`config.mk`:
```
export PLATFORM = asap7
export DESIGN_NAME = read_buffer
export DESIGN_NICKNAME = d
export VERILOG_FILES = /design/src/rtl/ll_ccie_pkg.sv /design/src/rtl/read_buffer.sv
export SDC_FILE = /design/constraint.sdc
export NUM_CORES = 1
export LEC_CHECK = 0
export BUFFER_PORTS_ARGS = -buffer_cell BUFx2_ASAP7_75t_R
export CAP_MARGIN = 15
export CORE_MARGIN = 1
export CORE_UTILIZATION = 24
export CORNER = TC
export DETAILED_ROUTE_END_ITERATION = 12
export SLEW_MARGIN = 15
export SYNTH_ARGS = -nofsm -noshare
export SYNTH_HDL_FRONTEND = slang
export SYNTH_SLANG_ARGS = --single-unit
```
`constraint.sdc`:
```
# times in ps, capacitances in fF
create_clock -name clk -period 590 [get_ports clk]
set_input_delay 29.5 -clock clk [delete_from_list [all_inputs] [get_ports clk]]
set_output_delay 29.5 -clock clk [all_outputs]
set_load 1 [all_outputs]
```
`src/rtl/ll_ccie_pkg.sv`:
```
// Shared definitions for the ll_ccie read/write buffers: the read-buffer
// state encoding and the line geometry.
package ll_ccie_pkg;

  localparam int CCIE_CACHE_WIDTH = 512;
  localparam int CCIE_DATA_WIDTH  = 32;
  localparam int WORDS_PER_LINE   = CCIE_CACHE_WIDTH / CCIE_DATA_WIDTH;
  localparam int WORD_OFF_W       = $clog2(WORDS_PER_LINE);

  typedef enum logic [1:0] {
    RB_IDLE   = 2'd0,
    RB_LOOKUP = 2'd1,
    RB_REQ    = 2'd2,
    RB_WAIT   = 2'd3
  } rb_state_t;

endpackage

```
`src/rtl/read_buffer.sv`:
```
// One-line read cache between the core's word read port and the ll_ccie
// read request/response channels. Hits return in one cycle; a miss fetches
// the whole line with a single tagged request and returns the word one
// cycle after the matching response.
module read_buffer
  import ll_ccie_pkg::*;
#(
  parameter int ADDR_LMT    = 20,
  parameter int MDATA       = 14,
  parameter int CACHE_WIDTH = 512,
  parameter int DATA_WIDTH  = 32
) (
  input  logic                   clk,
  input  logic                   rst,
  input  logic                   start,
  output logic [ADDR_LMT-1:0]    rd_req_addr,
  output logic [MDATA-1:0]       rd_req_mdata,
  output logic                   rd_req_en,
  input  logic                   rd_req_almostfull,
  input  logic                   rd_rsp_valid,
  input  logic [MDATA-1:0]       rd_rsp_mdata,
  input  logic [CACHE_WIDTH-1:0] rd_rsp_data,
  input  logic                   rd_en,
  input  logic [ADDR_LMT+3:0]    rd_addr,
  input  logic                   invalidate,
  output logic                   rd_ready,
  output logic                   rd_valid,
  output logic [DATA_WIDTH-1:0]  rd_data
);

  rb_state_t state_reg, state_next;

  logic                  line_valid_reg;
  logic [ADDR_LMT-1:0]   line_addr_reg;
  logic [DATA_WIDTH-1:0] line_words_reg [WORDS_PER_LINE];
  logic [DATA_WIDTH-1:0] rsp_words      [WORDS_PER_LINE];
  logic [ADDR_LMT-1:0]   miss_line_reg;
  logic [WORD_OFF_W-1:0] miss_off_reg;
  logic [MDATA-1:0]      tag_reg;
  logic                  inv_seen_reg;
  logic                  rd_valid_reg;
  logic [DATA_WIDTH-1:0] rd_data_reg;

  logic [ADDR_LMT-1:0]   req_line;
  logic [WORD_OFF_W-1:0] req_off;
  logic                  hit;
  logic                  rsp_match;
  logic                  ready_c;
  logic                  req_en_c;

  assign req_line = rd_addr[ADDR_LMT+3:4];
  assign req_off  = rd_addr[3:0];

  // A coincident invalidate forces a miss, so the freshly written data is refetched.
  assign hit       = line_valid_reg && !invalidate && (line_addr_reg == req_line);
  assign rsp_match = (state_reg == RB_WAIT) && rd_rsp_valid && (rd_rsp_mdata == tag_reg);

  // Split the response line into words so both the fill and the bypass use plain indexing.
  genvar gi;
  generate
    for (gi = 0; gi < WORDS_PER_LINE; gi++) begin : g_words
      assign rsp_words[gi] = rd_rsp_data[gi*DATA_WIDTH +: DATA_WIDTH];

      // Line storage: written only on a matching fill, never reset.
      always_ff @(posedge clk) begin
        if (rsp_match) begin
          line_words_reg[gi] <= rsp_words[gi];
        end
      end
    end
  endgenerate

  // State register.
  always_ff @(posedge clk) begin
    if (rst) begin
      state_reg <= RB_IDLE;
    end else begin
      state_reg <= state_next;
    end
  end

  // Next-state logic plus the combinational handshake outputs.
  always_comb begin
    state_next = state_reg;
    ready_c    = 1'b0;
    req_en_c   = 1'b0;
    case (state_reg)
      RB_IDLE: begin
        if (start) state_next = RB_LOOKUP;
      end
      RB_LOOKUP: begin
        ready_c = 1'b1;
        if (rd_en && !hit) state_next = RB_REQ;
      end
      RB_REQ: begin
        if (!rd_req_almostfull) begin
          req_en_c   = 1'b1;
          state_next = RB_WAIT;
        end
      end
      RB_WAIT: begin
        if (rsp_match) state_next = RB_LOOKUP;
      end
      default: state_next = RB_IDLE;
    endcase
  end

  // Datapath: hit returns, miss bookkeeping, fill and tag advance.
  always_ff @(posedge clk) begin
    if (rst) begin
      line_valid_reg <= 1'b0;
      line_addr_reg  <= '0;
      miss_line_reg  <= '0;
      miss_off_reg   <= '0;
      tag_reg        <= '0;
      inv_seen_reg   <= 1'b0;
      rd_valid_reg   <= 1'b0;
      rd_data_reg    <= '0;
    end else begin
      rd_valid_reg <= 1'b0;
      case (state_reg)
        RB_LOOKUP: begin
          if (invalidate) line_valid_reg <= 1'b0;
          if (rd_en) begin
            if (hit) begin
              rd_valid_reg <= 1'b1;
              rd_data_reg  <= line_words_reg[req_off];
            end else begin
              miss_line_reg <= req_line;
              miss_off_reg  <= req_off;
              inv_seen_reg  <= 1'b0;
            end
          end
        end
        RB_REQ: begin
          if (invalidate) begin
            line_valid_reg <= 1'b0;
            inv_seen_reg   <= 1'b1;
          end
        end
        RB_WAIT: begin
          if (invalidate) begin
            line_valid_reg <= 1'b0;
            inv_seen_reg   <= 1'b1;
          end
          if (rsp_match) begin
            // The word is still returned, but an invalidate seen during the
            // miss means the filled line cannot be trusted for later hits.
            line_addr_reg  <= miss_line_reg;
            line_valid_reg <= !(inv_seen_reg || invalidate);
            tag_reg        <= tag_reg + 1'b1;
            rd_valid_reg   <= 1'b1;
            rd_data_reg    <= rsp_words[miss_off_reg];
          end
        end
        default: ;
      endcase
    end
  end

  assign rd_ready     = ready_c;
  assign rd_req_en    = req_en_c;
  assign rd_req_addr  = miss_line_reg;
  assign rd_req_mdata = tag_reg;
  assign rd_valid     = rd_valid_reg;
  assign rd_data      = rd_data_reg;

endmodule
```
======== Word level (Yosys, flattened, before mapping) ========
Memory sizes are Yosys's and may differ from the RTL's.
Index checks and enable logic that the tools add are counted.
operators by class
  $add $sub $neg .......................... 1
  magnitude comparators ................... 1
  equal/unequal tests ..................... 13
  muxes and demuxes ....................... 27
  bitwise logic cells ..................... 2
  reductions and logical operators ........ 20
operators by type and width
  cell                                                       count
  two-way mux 32 bit                                         5
  binary-select mux 32 bit (select 4 bit)                    1
  case mux 32 bit (2 select lines)                           1
  == test 20 bit                                             1
  adder 14 x 1 -> 14 bit (second input constant)             1
  == test 14 bit                                             1
  inequality test 2 bit (second input constant)              7
  two-way mux 1 bit                                          12
  AND reduction 4 bit                                        3
  two-way mux 2 bit                                          4
  case mux 2 bit (4 select lines)                            1
  case mux 1 bit (2 select lines)                            3
  nonzero test 2 bit                                         3
  greater-or-equal comparator 5 bit (second input constant)  1
  logical AND 1 bit                                          5
  NOT 4 -> 5 bit                                             1
  == test 2 bit (second input constant)                      2
  OR reduction 2 bit                                         2
  logical NOT 1 bit                                          3
  AND reduction 3 bit                                        1
  == test 2 x 1 -> 1 bit (second input constant)             1
  logical NOT 2 bit                                          1
  inequality test 2 x 1 -> 1 bit (second input constant)     1
  AND reduction 2 bit                                        1
  2 further kinds                                            2
word-level totals
  bits in registers ....................... 95
  RAM bits ................................ 512
  logic and storage cells ................. 74
  memories kept ........................... 1
memory list
  memory          depth  width  rd ports  clocked after memory_dff  wr ports  line               text
  line_words_reg  16     32     1         0                         16        read_buffer.sv:35  logic [DATA_WIDTH-1:0] line_words_reg [WORDS_PER_LINE];

======== Longest topological paths before layout ========
Gate-level depths: netlist (run 1).
  depth in word-level cells ............... 7
  mapped depth ............................ 10

======== Least setup slack after synthesis (run 1) ========
OpenSTA, ideal clock, no wires.
  kind .................................... register to register
  from .................................... reg tag_reg[2] (netlist: rd_req_mdata[2])
  to ...................................... reg tag_reg[3] (netlist: rd_req_mdata[3])
  setup time .............................. 20.1 ps
  data arrival time ....................... 321.5 ps
  required time ........................... 569.9 ps
  path slack .............................. 248.4 ps
  cell stages (with the launch flop) ...... 9
  path through ............................ DFFHQNx1 XNOR2x2 OR4x1 OR5x1 BUFx6f BUFx12f OR3x1 OAI21x1 AND3x2
on the way
  longest elaborated chain between the ends .. 3
  elaborated cells between the ends (all ways) .. 4
  classes of those cells .................. add/sub (1); eq/ne (1); reduce/logical (2)
RTL lines
  item                                                            line                text
  from (decl)                                                     read_buffer.sv:39   logic [MDATA-1:0] tag_reg;
  from (signal assigned)                                          read_buffer.sv:151  tag_reg <= tag_reg + 1'b1;
  branches (longest 3 deep; another with adder 14 x 1 -> 14 bit)  --
Several ways; the timed one is not identified.
A chain may end at the register's enable or synchronous reset.

==> key figures, run 1 <==
Run status
  – Outcome: complete, no violations

Clocking
  – Worst-Skew Late Latency: 88 ps
  – Worst-path clk slew: 16 ps
  – H-tree levels: 2
  – PostCTS Resize Cnt: 0
  – Postcts setup bufs: 0
  – Clk buf depth: 3
  – Root Driver: BUFx16f
  – Sink Count: between 600 and 700
  – CTS Buf Count: 39
  – CTS tree: done

Die
  – Die Wd: approximately 48 µm
  – Die height: 47.6 µm
  – Placeable Area: 0.00207 mm²
  – I/O pin cnt: 626
  – Rows: approximately 170
  – Die ar.: 0.00227 mm²
  – Starting Density: approximately a quarter

Power and ir drop
  – Switching power total: approximately 790 µW
  – Peak supply drop: roughly 2700 µV
  – Comb pwr share: 18.8%
  – Clock network fraction of design power: a little over 40%
  – Leak Pwr: 675 nW
  – Sw Share: 25.7%
  – Seq pwr share: 40.4%
  – Internal Pwr Total: 2.28 mW
  – Pwr Total: 3.06 mW
  – Power per Cell Area: 4610 mW/mm²

Global route
  – GRT Overall Usage: 9.65%
  – GRT overflow: 0
  – First-pass GRT wire length: 26100 µm
  – Number of global-route vias before repair: 39300
  – Largest net degree at the start of global routing: 76

STA
  – Minimum clock period: 497 ps
  – Worst-Margin Slew: 251 ps
  – Final setup fails: 0
  – RSZ-0062 raised after global routing: false
  – Relative slew slack: 21.5%
  – Final slew viol count: 0
  – Crit share post-route: 84.3%
  – Setup TNS Final: 0 ps
  – Hold Violations, Final: 0
  – Max Fclk: 2.01 GHz
  – Max Clock Skew: 8.56 ps

Setup path
  – Setup Crit Path Kind: reg2reg
  – Crit. End Element: register
  – Setup crit start kind: register
  – Data required, critical path: about 660 ps
  – Biggest cell delay along the critical path: 75 ps
  – Worst Path Max Fanout: 56
  – Critical path, cell by cell: XNOR2x2 -> OR4x1 -> OR5x2 -> BUFx6f -> BUFx10 -> BUFx24 -> NAND2x1 -> OA21x2 -> BUFx2
  – WP buf/inv: 4
  – CP arrival: 572 ps
  – CP top delay family: simple AND/OR/NAND/NOR gates
  – Slowest stage cell, crit path: DFFHQNx1

Synth
  – Synthesized flop and latch total: 607
  – Yosys warns: 1
  – Cell Area, Synth: ~500 µm²
  – Avg Inst Size Synth: 0.123 µm²
  – Syn Nets: 4636
  – Sequential share of the synthesized area: between 30% and 40%
  – Post-synth cell types: 34
  – Syn Inst Count: 4079

Routing
  – Iter 0 DRT Violations: between 800 and 900
  – DRT Wirelength: 19600 µm
  – Vias per inst: 7.30
  – Via count: 47000
  – Antenna viol nets, final: 0
  – Drt pass-1 iters: 4
  – Drt drc: 0
  – Routed WL per cell: 3.05 µm

Min path
  – Hold Crit Class: in2reg

Layout
  – Share of cells above drive strength 1: 58.3%
  – Synth-to-layout area growth: 33.0%
  – Post-route non-filler standard cell count: 6441
  – NumNets Final: 6552
  – Max reg flops: between 500 and 600
  – Antenna cells: 0

Placed design
  – Cells after DPL: between 4000 and 5000
  – PortBufs: 625
  – Placer congestion estimate: 0.581
  – DP HPWL: 13600 µm

Flow run
  – Max_cap viols: 0
worst min-delay path, delay by kind of cell:
family / cells / cell delay (ps)
AO/OA/AOI/OAI: 1 / 18
buffers and inverters: 3 / 44
AND/OR/NAND/NOR: 1 / 11
repair_timing:
item	4_1_cts	5_1_grt
endpoints found under the setup margin	0	0
hold buffers	987	527
endpoints found under the hold margin	537	208
synth_stat cells (all sizes together):
| library cell | number | area (µm²) |
|---|---|---|
| OR5 | 4 | 0.467 |
| BUF | 339 | 34.5 |
| NAND2 | 934 | 81.8 |
| AO32 | 1 | 0.117 |
| OA222 | 1 | 0.175 |
| AND2 | 77 | 6.74 |
| AO21 | 136 | 11.9 |
| AOI21 | 1 | 0.117 |
| XOR2 | 25 | 4.01 |
| OA21 | 499 | 50.9 |
| OA22 | 1 | 0.146 |
| OA211 | 527 | 61.5 |
| AOI22 | 3 | 0.437 |
| NOR2 | 42 | 3.67 |
| OR2 | 49 | 4.29 |
| AND3 | 10 | 0.933 |
| AND4 | 7 | 0.714 |
| AOI211 | 64 | 11.2 |
| OR3 | 166 | 14.5 |
| XNOR2 | 14 | 2.35 |
| OAI21 | 52 | 6.07 |
| INV | 480 | 21.0 |
| DFFHQN | 607 | 177 |
| OR4 | 3 | 0.306 |
| NAND3 | 2 | 0.321 |
| AND5 | 3 | 0.350 |
| AO33 | 32 | 4.67 |
per-stage QoR:
stage | utilization (%) | setup slack, ps | cell area [µm²] | hold WS, ps
floorplan | - | 248 | 500 | 24.2
global placement | 25.8 | 152 | 532 | 50.4
detailed placement | 25.8 | 150 | 533 | 50.3
CTS | 30.3 | 150 | 626 | -46.3
global route | 32.2 | 83.2 | 665 | -0.398
finish | 32.2 | 92.6 | 665 | 3.83
layout by cell type, fill, tap and decap left out, drive strengths merged:
master and instances:
AND2 77, OA22 1, AOI211 64, BUF 2265, OA211 527, OR5 4, AOI21 1, AOI22 3
AND4 7, AO21 136, INV 491, AND3 10, OAI21 52, AO32 1, OA222 1, DFFHQN 607
XNOR2 14, OA21 499, OR3 166, CKINVDC 4, NAND2 934, OR4 3, AO33 32, AND5 3
NOR2 42, XOR2 25, NAND3 2, OR2 49
power by group through the flow:
stage	clock network (mW)	logic [mW]	registers (mW)
floorplan	0	0.285	1.28
global placement	0	0.445	1.28
detailed placement	0	0.445	1.28
CTS	1.26	0.523	1.24
global route	1.29	0.601	1.23
finish	1.25	0.576	1.24
final cells by class:
type | count | area [µm²]
Inverter | 480 | 21.1
Tap cell | 421 | 12.3
Clock inverter | 15 | 2.32
Multi-Input combinational cell | 2653 | 268
Sequential cell | 607 | 177
Timing Repair Buffer | 2214 | 165
Fill cell | 9475 | 1400
Clock buffer | 51 | 19.2
worst paths after layout:
| check | from | to | slack, ps | cells after the start |
|---|---|---|---|---|
| max | rd_req_mdata[3] | line_words_reg[7][24] | 93 | 9 |
| min | rd_rsp_data[69] | line_words_reg[2][5] | 4 | 5 |
| max reg2reg | rd_req_mdata[3] | line_words_reg[7][24] | 93 | 9 |
| min reg2reg | line_words_reg[2][0] | line_words_reg[2][0] | 65 | 2 |
metal layers:
metal	wire length (µm)	GRT usage, %	vias up
M1	-	-	17500
M2	8120	23.9	25700
M3	8340	16.9	3290
M4	2180	3.70	510
M5	979	3.13	4
M6	1	0	0
M7	0	0	-
cells by family (layout without fill, tap and decap cells):
kind of cell / after synthesis / count (layout) / synth area share, %
buffers and inverters: 819 / 2760 / 11.1
AOI/OAI and AO/OA: 1317 / 1317 / 29.4
and+or+nand+nor: 1297 / 1297 / 22.8
xor gates and xnor gates: 39 / 39 / 1.27
DFF: 607 / 607 / 35.4
Note: power is estimated with default switching activity, not from simulation.
==> run 2: changes to the inputs <==
Clock period 590 ps to 440 ps, I/O delays scaled along.
==> run 2 against run 1 <==
- combinational power grew 35%
- clock power grew 37%
- largest cell class unchanged
- sequential power up 34%
==> key figures, run 2 (synthesized netlist as in run 1, its figures left out) <==
Run status
  – Outcome: complete, no violations

Clocking
  – H-tree levels: 2
  – Clk buf depth: 3
  – CTS tree: done
  – Sink Count: 607
  – Root Driver: BUFx16f
  – Worst-Skew Late Latency: 92 ps
  – CTS Buf Count: 39
  – Worst-path clk slew: 17 ps

Layout
  – Max reg flops: slightly above 500
  – NumNets Final: 6697
  – Share of cells above drive strength 1: roughly 60%
  – Utilization after layout: between 30 and 40%
  – Antenna cells: 0
  – Design Area, Final: ~680 µm²
  – Most common cell after layout, fill and taps aside: BUFx2
  – Synth-to-layout area growth: 35.5%
  – Commonest cells after routing, fill and taps aside: BUFx2, NAND2x1, DFFHQNx1, OA211x2, OA21x2
  – Post-route non-filler standard cell count: 6590

Die
  – Rows: 168
  – I/O pin cnt: roughly 630
  – Placeable Area: 0.00207 mm²
  – Die Wd: around 48 µm
  – Starting Density: 24.2%
  – Die height: between 40 and 50 µm
  – Die ar.: 0.00227 mm²

Routing
  – Wire length on M4: 1970 µm
  – DRT Wirelength: 19100 µm
  – Drt drc: 0
  – M2 WL: 7790 µm
  – Routed WL per cell: approximately 2.9 µm
  – Via count: 47400
  – Antenna viol nets, final: 0
  – M3 WL: 8340 µm
  – Drt pass-1 iters: 6
  – Vias per inst: just over 7
  – Iter 0 DRT Violations: roughly 830

Setup path
  – Setup Crit Path Kind: reg2reg
  – WP buf/inv: 3
  – Worst Path Max Fanout: 30
  – Biggest cell delay along the critical path: between 70 and 80 ps
  – Setup crit start kind: register
  – Crit. End Element: register
  – Slowest stage cell, crit path: DFFHQNx1
  – CP arrival: 511 ps
  – CP top delay family: simple AND/OR/NAND/NOR gates
  – Critical path, cell by cell: XNOR2x2 -> OR4x1 -> OR5x2 -> BUFx10 -> BUFx3 -> NAND2x1 -> OA21x2 -> BUFx2
  – Data required, critical path: 513 ps
  – Reg2reg setup slack: 2 ps

STA
  – Final setup fails: 0
  – RSZ-0062 raised after global routing: true
  – Relative slew slack: roughly 42%
  – Crit share post-route: between 90% and 100%
  – Minimum clock period: 438 ps
  – Hold Violations, Final: 0
  – Final slew viol count: 0
  – Max Clock Skew: approximately 10 ps
  – Setup TNS Final: 0 ps
  – Max Fclk: roughly 2.3 GHz
  – Worst-Margin Slew: about 180 ps

Global route
  – Global routing usage on M4: 2.93%
  – GRT overflow: 0
  – GRT Max-Usage Layer: M2
  – GRT Overall Usage: 9.33%
  – M2 usage: between 20% and 30%
  – Largest net degree at the start of global routing: 87
  – M3 usage: 16.6%
  – First-pass GRT wire length: 25400 µm
  – Number of global-route vias before repair: around 40000

Power and ir drop
  – Pwr Total: between 4 and 5 mW
  – Leak Pwr: 696 nW
  – Power per Cell Area: a little over 6000 mW/mm²
  – Peak supply drop: 3660 µV

Placed design
  – Post-DP Area: 537 µm²
  – DP HPWL: between 10000 and 15000 µm
  – Placer congestion estimate: around 0.58
  – PortBufs: around 630
  – Cells after DPL: just under 5000

Flow run
  – Max_cap viols: 0

Min path
  – Hold Crit Class: in2reg
[run 2: cell count changes in the layout (fill, tap and decap cells not counted), moves of 2 or more]
| cell | before | now |
|---|---|---|
| BUFx6f | 32 | 41 |
| BUFx3 | 38 | 61 |
| INVx5 | 4 | 2 |
| BUFx2 | 2140 | 2255 |
| BUFx4f | 3 | 6 |
| CKINVDCx6p67 | 0 | 2 |
[run 2: per-stage QoR]
step	setup WS, ps	hold WS (ps)
detailed placement	36.4	44.1
global placement	38.4	43.9
CTS	14.0	-53.4
global route	-7.04	-1.03
floorplan	98.4	16.7
finish	2.02	7.19
[run 2: layout make-up]
class                           instances  area [µm²]
Sequential cell                       607         177
Multi-Input combinational cell       2653         268
Tap cell                              421        12.3
Fill cell                            9469        1390
Clock buffer                           57        20.1
Clock inverter                         13        2.42
Inverter                              480        21.1
Timing Repair Buffer                 2359         177
[run 2: metal layers]
metal | vias up | part of all wire, %
M3 | 3159 | 44
M4 | 564 | 10
M1 | 17800 | -
M6 | 0 | 0
M7 | - | 0
M2 | 25900 | 41
M5 | 2 | 5.2
[run 2: where the power goes]
part | switching (mW) | total [mW] | internal (mW)
Clock | 0.671 | 1.71 | 1.04
Sequential | 0.00765 | 1.66 | 1.65
Combinational | 0.370 | 0.780 | 0.410
Total | 1.05 | 4.15 | 3.10
[run 2: path summary, 6_finish.rpt]
path	from	end	cells after the start
worst max-delay path	rd_req_mdata[0]	line_words_reg[6][18]	8
worst min-delay path	rd_rsp_data[96]	line_words_reg[3][0]	5
worst max register to register	rd_req_mdata[0]	line_words_reg[6][18]	8
worst min register to register	line_words_reg[10][1]	line_words_reg[10][1]	2
[run 2: worst min-delay path: cells and delay by family]
| family | cells | cell delay (ps) |
|---|---|---|
| compound gates | 1 | 22 |
| buf+inv | 4 | 67 |
[run 2: what timing repair did]
item                       in CTS  in global routing
hold endpoints to repair      538                241
gates resized for setup         0                  2
setup buffers                   0                  0
setup endpoints to repair       0                 23
hold buffers                  996                630
==> run 3: changes to the inputs <==
Settings changed: BUFFER_PORTS_ARGS -buffer_cell BUFx2_ASAP7_75t_R to -buffer_cell BUFx3_ASAP7_75t_R.
==> run 3 against run 2 <==
- the run now ends with setup timing unresolved
- register-to-register slack got worse by 3 ps
- via count increased by 1.2%
- fmax decreased by 0.74%
- total power increased by 5.4%
- utilization increased by 1.1 points
- clock skew increased by 1.9 ps
- routed wire length increased by 2.7%
- sequential cell count unchanged
- clock power increased by 9%
- critical path depth increased by 1
- first-iteration DRC count increased by 14%
==> key figures, run 3 (synthesized netlist as in run 1, its figures left out) <==
Die
  – Die ar.: 0.00227 mm²
  – Die Wd: 47.6 µm
  – Starting Density: 24.2%
  – Placeable Area: 0.00207 mm²
  – I/O pin cnt: 626
  – Die height: 47.6 µm
  – Rows: 168

Setup path
  – Reg2reg setup slack: -1 ps
  – Setup crit start kind: register
  – R2R Path End: line_words_reg[10][14]
  – Data required, critical path: 520 ps
  – CP arrival: roughly 520 ps
  – Critical R2R Launch: rd_req_mdata[0]
  – Crit. End Element: register
  – Setup Crit Path Kind: reg2reg
  – Worst Path Max Fanout: 78
  – R2R depth: 9

Routing
  – M3 WL: 8510 µm
  – Antenna viol nets, final: 0
  – Via count: 47900
  – Iter 0 DRT Violations: 947
  – M2 WL: approximately 7900 µm
  – Routed WL per cell: between 2 and 3 µm
  – Drt pass-1 iters: 4
  – DRT Wirelength: around 20000 µm
  – Drt drc: 0
  – Vias per inst: slightly above 7
  – Wire length on M4: between 2000 and 2500 µm

Layout
  – Synth-to-layout area growth: 40.0%
  – Multi-input gate area: 268 µm²
  – Share of cells above drive strength 1: roughly 60%
  – NumNets Final: 6822
  – Reg area: 177 µm²
  – Design Area, Final: 700 µm²
  – Max reg flops: 512
  – Antenna cells: 0
  – Commonest cells after routing, fill and taps aside: BUFx2, NAND2x1, BUFx3, DFFHQNx1, OA211x2
  – Most common cell after layout, fill and taps aside: BUFx2
  – Utilization after layout: 33.9%
  – Layout fillers: 9402

Min path
  – Hold endpoint: line_words_reg[2][4]
  – Cells on Worst Hold Path: 6
  – Hold Crit Class: in2reg
  – HP Start: rd_rsp_data[68]

Flow run
  – Max_cap viols: 0

Placed design
  – Placer congestion estimate: 0.588
  – PortBufs: 625
  – DP HPWL: 13600 µm
  – Post-DP Area: 546 µm²
  – Place WS: 44.3 ps

Clocking
  – CTS tree: done
  – Clk buf depth: 3
  – Sink Count: between 600 and 700
  – H-tree levels: 2
  – Worst-Skew Late Latency: 93 ps
  – CTS Buf Count: 40
  – Root Driver: BUFx16f
  – Worst-path clk slew: 16 ps

Power and ir drop
  – Power per Cell Area: 6240 mW/mm²
  – Seq pwr share: ~38%
  – Pwr Total: between 4 and 5 mW
  – Comb pwr share: between 10% and 20%
  – Switching power total: 1.10 mW
  – Clock network fraction of design power: 42.7%
  – Peak supply drop: about 3000 µV
  – Sw Share: about a quarter
  – Leak Pwr: approximately 740 nW
  – Internal Pwr Total: 3.27 mW

Run status
  – Failing checks: setup timing
  – Outcome: finished with violations

Global route
  – GRT overflow: 0
  – Number of global-route vias before repair: 39500
  – First-pass GRT wire length: about 26000 µm
  – GRT Overall Usage: under 10%
  – Largest net degree at the start of global routing: 104

STA
  – Crit share post-route: 100%
  – Final slew viol count: 0
  – Relative slew slack: 32.8%
  – Fin worst setup slack: -1.24 ps
  – Max Fclk: 2.27 GHz
  – Worst-Margin Slew: 215 ps
  – Hold Violations, Final: 0
  – RSZ-0062 raised after global routing: true
  – Minimum clock period: 441 ps
  – Hold Slack: 4.61 ps
  – Max Clock Skew: 12.4 ps
  – Final setup fails: 7
==> run 3: cell types whose count changed in the layout (fill, tap and decap cells not counted), sizes merged <==
cell	change
CKINVDC	-1
BUF	+128
==> run 3: timing repair <==
item                                   in CTS  in global routing
endpoints found under the hold margin     538                347
setup buffers                               0                  1
gates resized for setup                     0                 10
hold buffers                              996                749
setup endpoints to repair                   0                 62
==> run 3: cell type report <==
cell class              instances  share of cell area (%)
clock buffers                  61                    3.19
clock inverters                12                   0.354
inverters                     480                    3.02
multi-input cells            2653                    38.3
flip-flops and latches        607                    25.3
well taps                     421                    1.75
repair buffers               2483                    28.1
==> run 3: routing by layer <==
layer / GRT usage, % / vias up
M1: - / 18000
M2: 23.5 / 26100
M3: 16.4 / 3268
M4: 3.27 / 562
M5: 4.05 / 2
M6: 0 / 2
M7: 0 / -
==> run 3: worst max-delay path by stage <==
stage / depth (start not counted) / slack, ps / to / from
2_1_floorplan: 8 / 98 / rd_req_mdata[3] / rd_req_mdata[2]
3_3_place_gp: 7 / 51 / line_words_reg[1][13] / rd_req_mdata[0]
3_5_place_dp: 7 / 44 / rd_data[28] / miss_off_reg[0]
4_1_cts: 8 / 32 / line_words_reg[3][21] / rd_req_mdata[0]
5_1_grt: 8 / -2 / line_words_reg[15][28] / rd_req_mdata[0]
6_report: 9 / -1 / line_words_reg[10][14] / rd_req_mdata[0]
==> run 3: worst max-delay path, cell delays in order, from the launching register on <==
cell and delay [ps]:
DFFHQNx1 70, BUFx3 30, XOR2x2 31, AND5x1 40, AND3x1 31, NAND2x1 14
BUFx6f 27, BUFx10 39, OA21x2 57, BUFx2 21
==> run 3: power by group through the flow <==
stage                     clock network, mW  logic, mW  registers, mW
after floorplan                           0      0.382           1.71
after global placement                    0      0.635           1.71
after detailed placement                  0      0.636           1.71
after CTS                              1.88      0.744           1.66
after global routing                   1.93      0.879           1.65
final                                  1.87      0.845           1.66
==> run 3: per-stage QoR <==
stage | std cells | TNS [ps]
3_3_place_gp | 4896 | 0
3_5_place_dp | 4896 | 0
5_1_grt | 6717 | -5.54
4_1_cts | 5965 | 0
6_report | 6717 | -4.13
2_1_floorplan | 4079 | 0
